`config.mk`:
```
export PLATFORM = asap7
export DESIGN_NAME = droop_corr_combiner_flat
export DESIGN_NICKNAME = d
export VERILOG_FILES = /design/src/rtl/droop_corr_combiner_if.sv /design/src/rtl/droop_corr_combiner.sv /design/src/flat_wrapper.sv
export SDC_FILE = /design/constraint.sdc
export NUM_CORES = 1
export LEC_CHECK = 0
export BUFFER_PORTS_ARGS = -buffer_cell BUFx2_ASAP7_75t_R
export CORE_ASPECT_RATIO = 0.5
export CORE_MARGIN = 1
export CORE_UTILIZATION = 45
export CORNER = TC
export DETAILED_ROUTE_END_ITERATION = 8
export PLACE_DENSITY = 0.73
export SYNTH_ARGS = -nofsm -noshare
export SYNTH_HDL_FRONTEND = slang
export SYNTH_SLANG_ARGS = --single-unit
```
`constraint.sdc`:
```
# times in ps, capacitances in fF
create_clock -name clk -period 383 [get_ports clk]
set_clock_uncertainty 15 [all_clocks]
set_input_delay 0 -clock clk [delete_from_list [all_inputs] [get_ports clk]]
set_output_delay 0 -clock clk [all_outputs]
set_load 2 [all_outputs]
```
`src/rtl/droop_corr_combiner_if.sv`:
```
// rtl/droop_corr_combiner_if.sv - sample/correction/status bundle of the droop correction combiner
interface droop_corr_combiner_if;
   logic               trig;
   logic signed [12:0] din;
   logic signed [15:0] iir_in;
   logic               bypass;
   logic               flush;
   logic               satClr;
   logic signed [12:0] dout;
   logic               valid;
   logic               satDetect;
   logic [7:0]         satCount;

   // master drives samples and controls, slave is the combiner
   modport master (
      output trig, din, iir_in, bypass, flush, satClr,
      input  dout, valid, satDetect, satCount
   );

   modport slave (
      input  trig, din, iir_in, bypass, flush, satClr,
      output dout, valid, satDetect, satCount
   );
endinterface

```
`src/rtl/droop_corr_combiner.sv`:
```
// rtl/droop_corr_combiner.sv - delay-aligned droop correction add with 13-bit saturation and status
module droop_corr_combiner #(
   parameter int DELAY      = 2,
   parameter int CORR_SHIFT = 0
) (
   input  logic                 clk,
   input  logic                 rst,
   droop_corr_combiner_if.slave bus
);
   localparam int                FW       = $clog2(DELAY + 1);
   localparam logic [FW-1:0]     FILL_MAX = FW'(DELAY);
   localparam logic signed [16:0] SUM_HI  = 17'sd4095;
   localparam logic signed [16:0] SUM_LO  = -17'sd4096;

   logic               r_trig_a;
   logic               r_trig_b;
   logic               w_edge;
   logic               w_take;
   logic signed [12:0] r_dly [DELAY];
   logic [FW-1:0]      r_fill;
   logic signed [12:0] r_raw;
   logic signed [15:0] r_corr;
   logic signed [15:0] w_corr;
   logic               r_s1_v;
   logic               r_s2_v;
   logic signed [16:0] r_sum;
   logic signed [12:0] w_clamp;
   logic               w_sat;
   logic               w_out;
   logic signed [12:0] r_dout;
   logic               r_valid;
   logic               r_sat_det;
   logic [7:0]         r_sat_cnt;

   // one strobe per trig rising transition; a flush in the same cycle swallows it
   assign w_edge = r_trig_a & ~r_trig_b;
   assign w_take = w_edge & ~bus.flush;
   assign w_corr = bus.bypass ? 16'sd0 : ($signed(bus.iir_in) >>> CORR_SHIFT);
   // a result that reaches stage 3 during a flush is dropped
   assign w_out  = r_s2_v & ~bus.flush;

   // trig synchroniser / edge detector flops
   always_ff @(posedge clk) begin
      if (rst) begin
         r_trig_a <= 1'b0;
         r_trig_b <= 1'b0;
      end else begin
         r_trig_a <= bus.trig;
         r_trig_b <= r_trig_a;
      end
   end

   // sample-indexed delay line, advanced once per accepted edge
   always_ff @(posedge clk) begin
      if (rst || bus.flush) begin
         for (int i = 0; i < DELAY; i++) r_dly[i] <= '0;
      end else if (w_take) begin
         r_dly[0] <= bus.din;
         for (int i = 1; i < DELAY; i++) r_dly[i] <= r_dly[i-1];
      end
   end

   // stage 1: capture aligned raw sample and scaled correction, track fill
   always_ff @(posedge clk) begin
      if (rst) begin
         r_raw  <= '0;
         r_corr <= '0;
         r_fill <= '0;
         r_s1_v <= 1'b0;
      end else if (bus.flush) begin
         r_fill <= '0;
         r_s1_v <= 1'b0;
      end else begin
         r_s1_v <= w_take && (r_fill == FILL_MAX);
         if (w_take) begin
            r_raw  <= r_dly[DELAY-1];
            r_corr <= w_corr;
            if (r_fill != FILL_MAX) r_fill <= r_fill + 1'b1;
         end
      end
   end

   // stage 2: widened sum, recomputed every cycle from the held stage-1 operands
   always_ff @(posedge clk) begin
      if (rst) begin
         r_sum  <= '0;
         r_s2_v <= 1'b0;
      end else begin
         r_sum  <= {{4{r_raw[12]}}, r_raw} + {r_corr[15], r_corr};
         r_s2_v <= bus.flush ? 1'b0 : r_s1_v;
      end
   end

   // clamp the 17-bit sum back into the 13-bit sample range
   always_comb begin
      w_sat   = 1'b0;
      w_clamp = r_sum[12:0];
      if (r_sum > SUM_HI) begin
         w_sat   = 1'b1;
         w_clamp = 13'h0FFF;
      end else if (r_sum < SUM_LO) begin
         w_sat   = 1'b1;
         w_clamp = 13'h1000;
      end
   end

   // stage 3: publish the result; dout only moves with a valid strobe
   always_ff @(posedge clk) begin
      if (rst) begin
         r_dout  <= '0;
         r_valid <= 1'b0;
      end else begin
         r_valid <= w_out;
         if (w_out) r_dout <= w_clamp;
      end
   end

   // sticky saturation flag and saturating event counter; clear beats a same-cycle event
   always_ff @(posedge clk) begin
      if (rst || bus.satClr) begin
         r_sat_det <= 1'b0;
         r_sat_cnt <= '0;
      end else if (w_out && w_sat) begin
         r_sat_det <= 1'b1;
         if (r_sat_cnt != 8'hFF) r_sat_cnt <= r_sat_cnt + 8'd1;
      end
   end

   assign bus.dout      = r_dout;
   assign bus.valid     = r_valid;
   assign bus.satDetect = r_sat_det;
   assign bus.satCount  = r_sat_cnt;
endmodule

```
`src/flat_wrapper.sv`:
```
// flat-port wrapper written by rule: the top's interface ports become plain ports
module droop_corr_combiner_flat 
#(
   parameter int DELAY      = 2,
   parameter int CORR_SHIFT = 0
)
  (clk, rst, bus_trig, bus_din, bus_iir_in, bus_bypass, bus_flush, bus_satClr, bus_dout, bus_valid, bus_satDetect, bus_satCount);
  droop_corr_combiner_if bus_i ();
  input  logic clk;
  input  logic rst;
  input wire logic [$bits(bus_i.trig)-1:0] bus_trig;
  input wire logic [$bits(bus_i.din)-1:0] bus_din;
  input wire logic [$bits(bus_i.iir_in)-1:0] bus_iir_in;
  input wire logic [$bits(bus_i.bypass)-1:0] bus_bypass;
  input wire logic [$bits(bus_i.flush)-1:0] bus_flush;
  input wire logic [$bits(bus_i.satClr)-1:0] bus_satClr;
  output wire logic [$bits(bus_i.dout)-1:0] bus_dout;
  output wire logic [$bits(bus_i.valid)-1:0] bus_valid;
  output wire logic [$bits(bus_i.satDetect)-1:0] bus_satDetect;
  output wire logic [$bits(bus_i.satCount)-1:0] bus_satCount;
  assign bus_i.trig = bus_trig;
  assign bus_i.din = bus_din;
  assign bus_i.iir_in = bus_iir_in;
  assign bus_i.bypass = bus_bypass;
  assign bus_i.flush = bus_flush;
  assign bus_i.satClr = bus_satClr;
  assign bus_dout = bus_i.dout;
  assign bus_valid = bus_i.valid;
  assign bus_satDetect = bus_i.satDetect;
  assign bus_satCount = bus_i.satCount;
  droop_corr_combiner #(.DELAY(DELAY), .CORR_SHIFT(CORR_SHIFT)) u_core (.clk(clk), .rst(rst), .bus(bus_i));
endmodule
```
# Word-level counts from Yosys, hierarchy flattened
# Memories as Yosys holds them, arrays and structs flattened. A register that Yosys moved wholly into a read port is not among the register bits.
# Cells that the tools add are included.
word_totals:
  n_memories: 1
  ff_bits: 62
  mem_bits_rw: 26
  word_cells: 47
op_classes:
  bitwise_logic: 7
  addsub: 3
  magnitude_cmp: 2
  n_mux: 12
  n_eq_ne: 3
  reduce_logical: 8
memory_table:
  columns: ["name", "words", "width", "read_ports", "rd_ports_with_merged_regs", "write_ports", "line_no", "text"]
  rows:
  - ["u_core.r_dly", 2, 13, 2, 1, 2, "droop_corr_combiner.sv:19", "logic signed [12:0] r_dly [DELAY];"]
op_table:
  columns: ["op", "count"]
  rows:
  - ["$mux 13", 4]
  - ["$add 13x16->17", 1]
  - ["$gt 17x13->1 const B", 1]
  - ["$lt 17x13->1 const B", 1]
  - ["$mux 16", 1]
  - ["$add 8x1->8 const B", 1]
  - ["$ne 8x8->1 const B", 1]
  - ["$mux 1", 7]
  - ["$reduce_and 2->1", 3]
  - ["$and 1x1->1", 3]
  - ["$add 2x1->2 const B", 1]
  - ["$eq 2x2->1 const B", 1]
  - ["$logic_and 1x1->1", 2]
  - ["$logic_or 1x1->1", 2]
  - ["$ne 2x2->1 const B", 1]
  - ["$not 1->1", 2]
  - ["$or 1x1->1", 2]
  - ["$reduce_or 2->1", 1]

# Depth between registers and ports, before layout
# Gate-level depths: netlist of the first run.
depth:
  ltp_word: 7
  ltp_mapped: 8
  ltp_nobuf: 8

# Least setup slack after synthesis of the first run
# Ideal clock, no wire load.
synth_timing:
  path_kind: "flip-flop to flip-flop"
  from: "reg u_core.r_corr[2]"
  to: "reg u_core.r_sum[15]"
  setup_ps: 21.2
  slack_ps: 55.7
  t_required_ps: 346.8
  path_stages_with_launch: 8
  path_buffers: 0
  t_arrival_ps: 291.1
  period_less_slack_ps: 327.3
  cell_sequence: "DFFHQNx1 OA211x2 OR3x1 OA211x2 OA31x2 AOI21x1 FAx1 NOR2x1"
synth_via:
  elab_chain_cells: 1
synth_lines:
  columns: ["item", "line_no", "text"]
  rows:
  - ["from (decl)", "droop_corr_combiner.sv:22", "logic signed [15:0] r_corr;"]
  - ["from (signal assigned)", "droop_corr_combiner.sv:77", "r_corr <= w_corr;"]
  - ["$add 13x16->17", "droop_corr_combiner.sv:89", "r_sum <= {{4{r_raw[12]}}, r_raw} + {r_corr[15], r_corr};"]
  - ["to (signal assigned)", "droop_corr_combiner.sv:89", null]
  - ["to (decl)", "droop_corr_combiner.sv:26", "logic signed [16:0] r_sum;"]
# No other way between the ends.
# A chain may end at the register's enable or synchronous reset.

# Worst setup path in the final report of the first run
# Ends and elaborated chain as after synthesis.

==> flow_metrics.tcl, run 1 <==
set metrics [dict create \
    ys_seq_area_frac 0.426 \
    core_um2 151 \
    hp-start "bus_din[12]" \
    top_layer_used "M5" \
    area_growth_pct 24.0 \
    pin_count 58 \
    fin_crit_ps 361 \
    ir_drop_mv 2.32 \
    syn-num-nets 541 \
    crit_top_cell "OA211x2" \
    post_drt_wl_per_cell_um 1.59 \
    grt_max_degree 27 \
    vias 4783 \
    tritoncts "done" \
    clockBufferDepth 2 \
    routedLengthm2_um 542 \
    fin_crit_sh 0.941 \
    startpoint_type "register" \
    clock-sinks 101 \
    layout.nets 724 \
    violations "hold timing" \
    cp.required_ps 422 \
    status "complete, but fails checks" \
    numCtsBuffers 9 \
    seq_area_um2 29.5 \
    multi_input_area_um2 34.5 \
    ant_nets 0 \
    fp-row-count 32 \
    hold_end "u_core.r_dly[0][12]" \
    insertion_delay_ps 67 \
    max_freq_mhz 2770 \
    port_buffers 57 \
    timing.rr.end "u_core.r_sum[15]" \
    tns_ps 0 \
    slew_headroom 0.565 \
    reg2reg_depth 8 \
    postSynthRegisterBits 101 \
    n_antenna_cell 0 \
    dp_hpwl_um 807 \
    timing.final.max_slew_violations 0 \
    die_area_um2 210 \
    criticalPathCategory "reg -> reg" \
    hold_class "in -> reg" \
    wl_m4_um 96 \
    syn_inst 504 \
    power.density_nw_per_um2 7140 \
    cts.clk_slew.worst_paths_ps 33 \
    routed_via_density 6.34 \
    ys_top_cells_by_area "DFFHQNx1, OA21x2, NOR2x1" \
    h-tree-depth 3 \
    cpPeakStageDelay_ps 77 \
    crit_slowest_cell "DFFHQNx1" \
    die_w_um 19.5 \
    r2r_setup_slack_ps 22 \
    drt_iter0_drc 113 \
    drive_gt1_frac 0.502 \
    yosys.area.top_type "DFFHQNx1" \
    grt_pass1_wl_mm 1.99 \
    hold_viol_final 1 \
    avgSynthCellArea_um2 0.137 \
    grt_overflow 0 \
    critical_path.cell_chain "OA211x2, OR3x1, OA211x2, OA31x2, AOI21x1, FAx1, NOR2x1, BUFx2" \
    dieHeight_um 10.8 \
    crit_path_max_fanout 6 \
    ys_types 39 \
    r2r-start "u_core.r_corr[2]" \
    end_kind "register" \
    nFillCells 757 \
    netlist_area_um2 69.2 \
    postCtsSetupBuffers 0 \
    grt_pass1_vias 4409 \
    drc_errors 0 \
    hold_ws_ps -0.852 \
    route.m3.wl_um 532 \
    drt-total-wl_mm 1.20 \
    cts-root-buf "BUFx4" \
    gp_congestion 0.519 \
    hold_depth 6 \
    grt_util_all_layers 0.0725 \
    cp_data_arrival_time_ps 400 \
    start_util 0.458 \
    synth_async_sr_flop_share 0 \
    rsz0062_at_grt "false" \
    setup_viol 0 \
    drtPass1Iterations 3 \
    worst_slew_pin_slew_ps 139 \
    p_leak_nw 83.5 \
    cts_resized 0 \
    synth_top_area_frac 0.426 \
    ys.flop_type "DFFHQNx1" \
    maxCapViolations 0 \
    ys_warn_count 1 \
]
==> report_power, final <==
group	leakage, nW	switching [mW]	internal, mW
logic	58.0	0.0287	0.0376
clock network	3.26	0.110	0.111
registers	22.2	0.00670	0.319
==> layer usage <==
metal | vias to the layer above | track usage
M1 | 2029 | -
M2 | 2520 | 0.176
M3 | 200 | 0.137
M4 | 34 | 0.0229
M5 | 0 | 0.0173
M6 | 0 | 0
M7 | - | 0
==> how the worst max path moves through the flow <==
stage	start	end	slack [ps]
2_1_floorplan	u_core.r_corr[2]	u_core.r_sum[15]	56
3_3_place_gp	u_core.r_corr[2]	u_core.r_sum[15]	46
3_5_place_dp	u_core.r_corr[2]	u_core.r_sum[15]	42
4_1_cts	u_core.r_corr[2]	u_core.r_sum[15]	24
5_1_grt	u_core.r_corr[2]	u_core.r_sum[15]	11
6_report	u_core.r_corr[2]	u_core.r_sum[15]	22
==> through the flow <==
stage | cells | power, mW | utilization | cell area (um^2) | setup WS (ps)
final | 755 | 0.613 | 0.568 | 85.8 | 22.5
after detailed placement | 602 | 0.386 | 0.484 | 73.2 | 41.6
after global routing | 755 | 0.627 | 0.568 | 85.8 | 11.2
after floorplan | 504 | 0.379 | - | 69.2 | 55.7
after global placement | 602 | 0.386 | 0.484 | 73.2 | 46.5
after CTS | 741 | 0.612 | 0.561 | 84.8 | 24.0
==> registers in the layout, summed over array words and instances, names as in the netlist <==
name                  cells
u_core.r_trig_a           1
u_core.r_s2_v             1
u_core.bus.valid          1
u_core.r_trig_b           1
u_core.bus.dout          13
u_core.r_corr            16
u_core.bus.satCount       8
u_core.r_raw             13
u_core.r_fill             2
u_core.r_sum             17
u_core.bus.satDetect      1
u_core.r_s1_v             1
u_core.r_dly             26
==> placed cells by master (no fill, tap or decap), types with 2 or more instances in the layout <==
cell type,synthesis,final
BUFx4,0,9
MAJx2,6,6
XOR2x1,2,2
DFFHQNx1,101,101
BUFx3,2,5
OR3x1,12,12
OA221x2,2,2
XNOR2x1,8,8
AO21x1,17,17
OA21x2,39,39
OR4x1,4,4
AND4x1,3,3
XOR2x2,13,13
NAND2x1,27,27
OA211x2,20,20
BUFx24,0,2
AND2x2,24,24
AND3x1,26,26
INVx6,0,2
INVx1,59,59
BUFx2,20,195
AO22x1,24,24
XNOR2x2,8,8
OR2x2,9,9
AO221x1,3,3
OAI22x1,3,3
AND2x4,3,3
FAx1,2,2
AOI21x1,5,5
OAI21x1,6,6
NOR2x1,40,40
==> layout make-up <==
| class | instances | area share |
|---|---|---|
| multi-input cells | 315 | 0.403 |
| flip-flops and latches | 101 | 0.343 |
| repair buffers | 201 | 0.173 |
| inverters | 59 | 0.0301 |
| clock buffers | 12 | 0.0233 |
| well taps | 64 | 0.0218 |
| clock inverters | 3 | 0.00646 |
==> cell usage after synthesis (all sizes together) (2+ instances only) <==
cell type  count
OA221          2
OAI22          3
OA211         20
AND2          27
DFFHQN       101
AO221          3
AO22          24
OAI21          6
AND3          27
MAJ            6
BUF           29
INV           59
OA21          39
OR3           12
AND4           3
AO21          17
XNOR2         16
NOR2          40
AOI21          5
FA             2
OR2            9
NAND2         28
OR4            5
XOR2          15
==> cells by family (layout without fill, tap and decap cells) <==
| family | count (synthesis) | in the layout | synth area share |
|---|---|---|---|
| flops | 101 | 101 | 0.426 |
| fa+ha+maj | 8 | 8 | 0.0173 |
| buf+inv | 88 | 275 | 0.0748 |
| simple gates | 152 | 152 | 0.198 |
| compound gates | 124 | 124 | 0.210 |
| xor+xnor | 31 | 31 | 0.0740 |
==> worst max-delay path, delay by kind of cell (launching register included) <==
| family | cells | cell delay [ps] |
|---|---|---|
| DFF | 1 | 77 |
| buffers and inverters | 1 | 18 |
| and+or+nand+nor | 2 | 57 |
| adders and majority gates | 1 | 48 |
| AOI/OAI and AO/OA | 4 | 133 |
==> what timing repair did <==
| action | CTS | global route |
|---|---|---|
| setup endpoints to repair | 0 | 0 |
| hold buffers | 124 | 14 |
| hold endpoints to repair | 75 | 8 |
(Power assumes the default switching activity.)
==> run 2, diff against run 1 <==
--- a/config.mk
+++ b/config.mk
@@ -8,10 +8,10 @@
 export BUFFER_PORTS_ARGS = -buffer_cell BUFx2_ASAP7_75t_R
 export CORE_ASPECT_RATIO = 0.5
 export CORE_MARGIN = 1
-export CORE_UTILIZATION = 45
+export CORE_UTILIZATION = 35
 export CORNER = TC
 export DETAILED_ROUTE_END_ITERATION = 8
-export PLACE_DENSITY = 0.73
+export PLACE_DENSITY = 0.61
 export SYNTH_ARGS = -nofsm -noshare
 export SYNTH_HDL_FRONTEND = slang
 export SYNTH_SLANG_ARGS = --single-unit
==> flow_metrics.tcl, run 2 (synthesis results as in run 1) <==
set metrics [dict create \
    largest_reg_flops 26 \
    startpoint_type "register" \
    crit_top_cell "OA211x2" \
    drt_iter0_drc 72 \
    hold_class "in -> reg" \
    combPwrFrac 0.117 \
    power.density_nw_per_um2 6670 \
    drtPass1Iterations 4 \
    port_buffers 57 \
    grt_util_all_layers 0.0581 \
    layoutNonFillerInstCount 767 \
    core_um2 193 \
    clock-sinks 101 \
    ant_nets 0 \
    setup_viol 0 \
    die_w_um 21.9 \
    area_growth_pct 24.2 \
    power_mw 0.573 \
    worst_slew_pin_slew_ps 170 \
    critical_path.cell_chain "OA211x2, OR3x1, OA211x2, OA31x2, AOI21x1, FAx1, NOR2x1" \
    status "finished clean" \
    postCtsHoldBufs 126 \
    hold_viol_final 0 \
    post_drt_wl_per_cell_um 1.58 \
    criticalPathCategory "reg -> reg" \
    h-tree-depth 3 \
    netSwitchingFraction 0.262 \
    dp.cells 609 \
    wl_m4_um 63 \
    drt-total-wl_mm 1.22 \
    final_common_cell "BUFx2" \
    crit_slowest_cell "DFFHQNx1" \
    grt_max_degree 37 \
    n_antenna_cell 0 \
    p_leak_nw 82.3 \
    grt_pass1_vias 4383 \
    dp_hpwl_um 876 \
    insertion_delay_ps 68 \
    top_regs "u_core.r_dly x26, u_core.r_sum x17, u_core.r_corr x16" \
    vias 4626 \
    p_int_mw 0.423 \
    drc_errors 0 \
    fin_crit_ps 343 \
    crit_path_max_fanout 6 \
    routed_via_density 6.03 \
    max_freq_mhz 2920 \
    timing.final.max_slew_violations 0 \
    fin_crit_sh 0.895 \
    cts_resized 0 \
    cp_data_arrival_time_ps 380 \
    cts.clk_slew.worst_paths_ps 31 \
    layout.nets 727 \
    tns_ps 0 \
    pwr-share-clk 0.315 \
    netSwitchingPower_mw 0.150 \
    fp-row-count 36 \
    grt_overflow 0 \
    cts-root-buf "BUFx4" \
    end_kind "register" \
    largest_register "u_core.r_dly" \
    gp_congestion 0.530 \
    rsz0062_at_grt "false" \
    dieHeight_um 11.9 \
    postCtsSetupBuffers 0 \
    pin_count 58 \
    start_util 0.359 \
    path_delay_family "compound AO/OA/AOI/OAI gates" \
    die_area_um2 261 \
    ir_drop_mv 2.01 \
    cpPeakStageDelay_ps 77 \
    cp.required_ps 420 \
    maxCapViolations 0 \
    top_layer_used "M5" \
    numCtsBuffers 9 \
    slew_headroom 0.470 \
    routedLengthm2_um 589 \
    pwr-share-seq 0.568 \
    layout_common_cells "BUFx2, DFFHQNx1, INVx1" \
    cp_num_buf_inv 0 \
    drive_gt1_frac 0.505 \
    clockBufferDepth 2 \
    route.m3.wl_um 522 \
    tritoncts "done" \
    grt_pass1_wl_mm 1.99 \
]
## run 2: final timing paths
check | start | end | slack, ps | cells after the start
setup / recovery | u_core.r_corr[2] | u_core.r_sum[15] | 40 | 7
hold / removal | bus_iir_in[3] | u_core.r_corr[3] | 2 | 6
setup reg to reg | u_core.r_corr[2] | u_core.r_sum[15] | 40 | 7
hold reg to reg | u_core.r_dly[0][1] | u_core.r_dly[1][1] | 38 | 1
## run 2: routing by layer
| layer | global-route usage | vias to the layer above |
|---|---|---|
| M1 | - | 2033 |
| M3 | 0.104 | 139 |
| M2 | 0.146 | 2410 |
| M7 | 0 | - |
| M6 | 0 | 0 |
| M4 | 0.0192 | 44 |
| M5 | 0.0145 | 0 |
## run 2: metrics by stage
stage / hold slack (ps) / util / worst slack [ps] / area (um^2)
5_1_grt: 0.0536 / 0.446 / 26.8 / 85.9
6_report: 2.23 / 0.446 / 40.1 / 85.9
4_1_cts: -20.3 / 0.440 / 39.3 / 84.7
3_3_place_gp: 1.35 / 0.381 / 46.6 / 73.3
3_5_place_dp: 1.80 / 0.381 / 42.3 / 73.3
2_1_floorplan: -18.5 / - / 55.7 / 69.2
## run 2: area by class of cell
class | count | area (um^2)
repair buffers | 204 | 15.0
clock inverters | 5 | 1.01
multi-input cells | 315 | 34.5
clock buffers | 11 | 1.20
inverters | 59 | 2.58
flip-flops and latches | 101 | 29.5
fillers | 976 | 107
well taps | 72 | 2.10
## run 2: worst reg2reg max path, stage by stage (launching register included)
cell and delay [ps]:
DFFHQNx1 77, OA211x2 44, OR3x1 40, OA211x2 41, OA31x2 30, AOI21x1 17, FAx1 48, NOR2x1 16
## run 2: power groups by stage
stage | Clock, mW | Sequential (mW) | Combinational (mW)
global route | 0.193 | 0.326 | 0.0709
CTS | 0.185 | 0.325 | 0.0647
floorplan | 0 | 0.338 | 0.0414
finish | 0.181 | 0.325 | 0.0672
global placement | 0 | 0.339 | 0.0475
detailed placement | 0 | 0.339 | 0.0477
==> run 3, diff against run 2 <==
--- a/config.mk
+++ b/config.mk
@@ -6,12 +6,11 @@
 export NUM_CORES = 1
 export LEC_CHECK = 0
 export BUFFER_PORTS_ARGS = -buffer_cell BUFx2_ASAP7_75t_R
-export CORE_ASPECT_RATIO = 0.5
 export CORE_MARGIN = 1
-export CORE_UTILIZATION = 35
+export CORE_UTILIZATION = 56
 export CORNER = TC
 export DETAILED_ROUTE_END_ITERATION = 8
-export PLACE_DENSITY = 0.61
+export PLACE_DENSITY = 0.85
 export SYNTH_ARGS = -nofsm -noshare
 export SYNTH_HDL_FRONTEND = slang
 export SYNTH_SLANG_ARGS = --single-unit
==> constraint.sdc (replaced) <==
# times in ps, capacitances in fF
create_clock -name clk -period 383 [get_ports clk]
set_clock_uncertainty 15 [all_clocks]
set_input_delay 0 -clock clk [delete_from_list [all_inputs] [get_ports clk]]
set_output_delay 0 -clock clk [all_outputs]
set_load 5 [all_outputs]
==> flow_metrics.tcl, run 3 (synthesis results as in run 1) <==
set metrics [dict create \
    power.density_nw_per_um2 6840 \
    worst_slew_pin_slew_ps 136 \
    hold_viol_final 0 \
    pwr-share-clk 0.324 \
    final_common_cell "BUFx2" \
    cts_resized 0 \
    preCtsSetupSlack_ps 41.0 \
    netSwitchingFraction 0.239 \
    drt-total-wl_mm 1.19 \
    die_area_um2 172 \
    hold_class "in -> reg" \
    post_drt_wl_per_cell_um 1.59 \
    dp_hpwl_um 785 \
    top_regs "u_core.r_dly x26, u_core.r_sum x17, u_core.r_corr x16" \
    layout.nets 703 \
    numCtsBuffers 9 \
    nFillCells 513 \
    multi_input_area_um2 34.5 \
    fin_crit_sh 0.899 \
    timing.final.max_slew_violations 0 \
    pwr-share-seq 0.565 \
    combPwrFrac 0.111 \
    fin_ws_ps 38.8 \
    rsz0062_at_grt "false" \
    core_um2 120 \
    setup_viol 0 \
    die_w_um 13.1 \
    netSwitchingPower_mw 0.138 \
    fin_crit_ps 344 \
    area_growth_pct 21.8 \
    wl_m4_um 83 \
    drtPass1Iterations 4 \
    fp-row-count 40 \
    largest_reg_flops 26 \
    dieHeight_um 13.1 \
    p_leak_nw 80.5 \
    vias 4767 \
    slew_headroom 0.574 \
    startpoint_type "register" \
    drive_gt1_frac 0.487 \
    end_kind "register" \
    route.m3.wl_um 608 \
    insertion_delay_ps 66 \
    gp_congestion 0.565 \
    routed_via_density 6.35 \
    status "finished clean" \
    clockBufferDepth 2 \
    cts-root-buf "BUFx4" \
    largest_register "u_core.r_dly" \
    clock-sinks 101 \
    drc_errors 0 \
    port_buffers 57 \
    tns_ps 0 \
    grt_pass1_vias 4594 \
    drt_iter0_drc 87 \
    routedLengthm2_um 465 \
    seq_area_um2 29.5 \
    grt_max_degree 28 \
    pin_count 58 \
    maxCapViolations 0 \
    cts.clk_slew.worst_paths_ps 29 \
    h-tree-depth 3 \
    grt_util_all_layers 0.0875 \
    start_util 0.579 \
    max_freq_mhz 2910 \
    cp_data_arrival_time_ps 380 \
    p_int_mw 0.438 \
    layout_common_cells "BUFx2, DFFHQNx1, INVx1" \
    ir_drop_mv 4.53 \
    grt_overflow 0 \
    postCtsSetupBuffers 0 \
    n_antenna_cell 0 \
    cp.required_ps 419 \
    grt_pass1_wl_mm 2.05 \
    crit_path_max_fanout 6 \
    ant_nets 0 \
    criticalPathCategory "reg -> reg" \
    tritoncts "done" \
]
[run 3: worst paths after layout]
kind                                          from                  to  slack (ps)  cells past startpoint
worst max-delay path              u_core.r_corr[2]    u_core.r_sum[15]          39                      7
worst max register to register    u_core.r_corr[2]    u_core.r_sum[15]          39                      7
worst min register to register  u_core.r_dly[0][8]  u_core.r_dly[1][8]          38                      1
worst min-delay path                           rst  u_core.r_dly[1][8]         0.9                      6
[run 3: layer usage]
metal | global-route usage | part of all wire
M3 | 0.184 | 0.51
M7 | 0 | 0
M6 | 0 | 0
M2 | 0.191 | 0.39
M4 | 0.0226 | 0.070
M5 | 0.0273 | 0.028
[run 3: power by group through the flow]
stage	logic, mW	clock network (mW)	registers, mW
floorplan	0.0414	0	0.338
global placement	0.0460	0	0.339
global route	0.0667	0.197	0.326
detailed placement	0.0467	0	0.339
CTS	0.0627	0.188	0.326
finish	0.0638	0.187	0.326
[run 3: area by class of cell]
class / count / area share
Multi-Input combinational cell: 315 / 0.410
Sequential cell: 101 / 0.350
Timing Repair Buffer: 180 / 0.157
Inverter: 59 / 0.0306
Tap cell: 80 / 0.0277
Clock buffer: 13 / 0.0196
Clock inverter: 3 / 0.00554
[run 3: metrics by stage]
step	utilization	hold slack [ps]	area, um^2	power [mW]	cells
floorplan	-	-18.5	69.2	0.379	504
global placement	0.615	1.24	73.5	0.385	617
detailed placement	0.615	1.26	73.5	0.386	617
CTS	0.704	0.402	84.1	0.576	750
global route	0.704	0.824	84.2	0.590	751
finish	0.704	0.891	84.2	0.576	751
[run 3: what timing repair did]
item | in CTS | in global routing
hold buffers | 117 | 1
endpoints found under the setup margin | 0 | 0
hold endpoints to repair | 61 | 1
[run 3: worst max-delay path, stage by stage, from the launching register on]
cell,delay (ps)
DFFHQNx1,77
OA211x2,44
OR3x1,40
OA211x2,41
OA31x2,31
AOI21x1,17
FAx1,48
NOR2x1,16
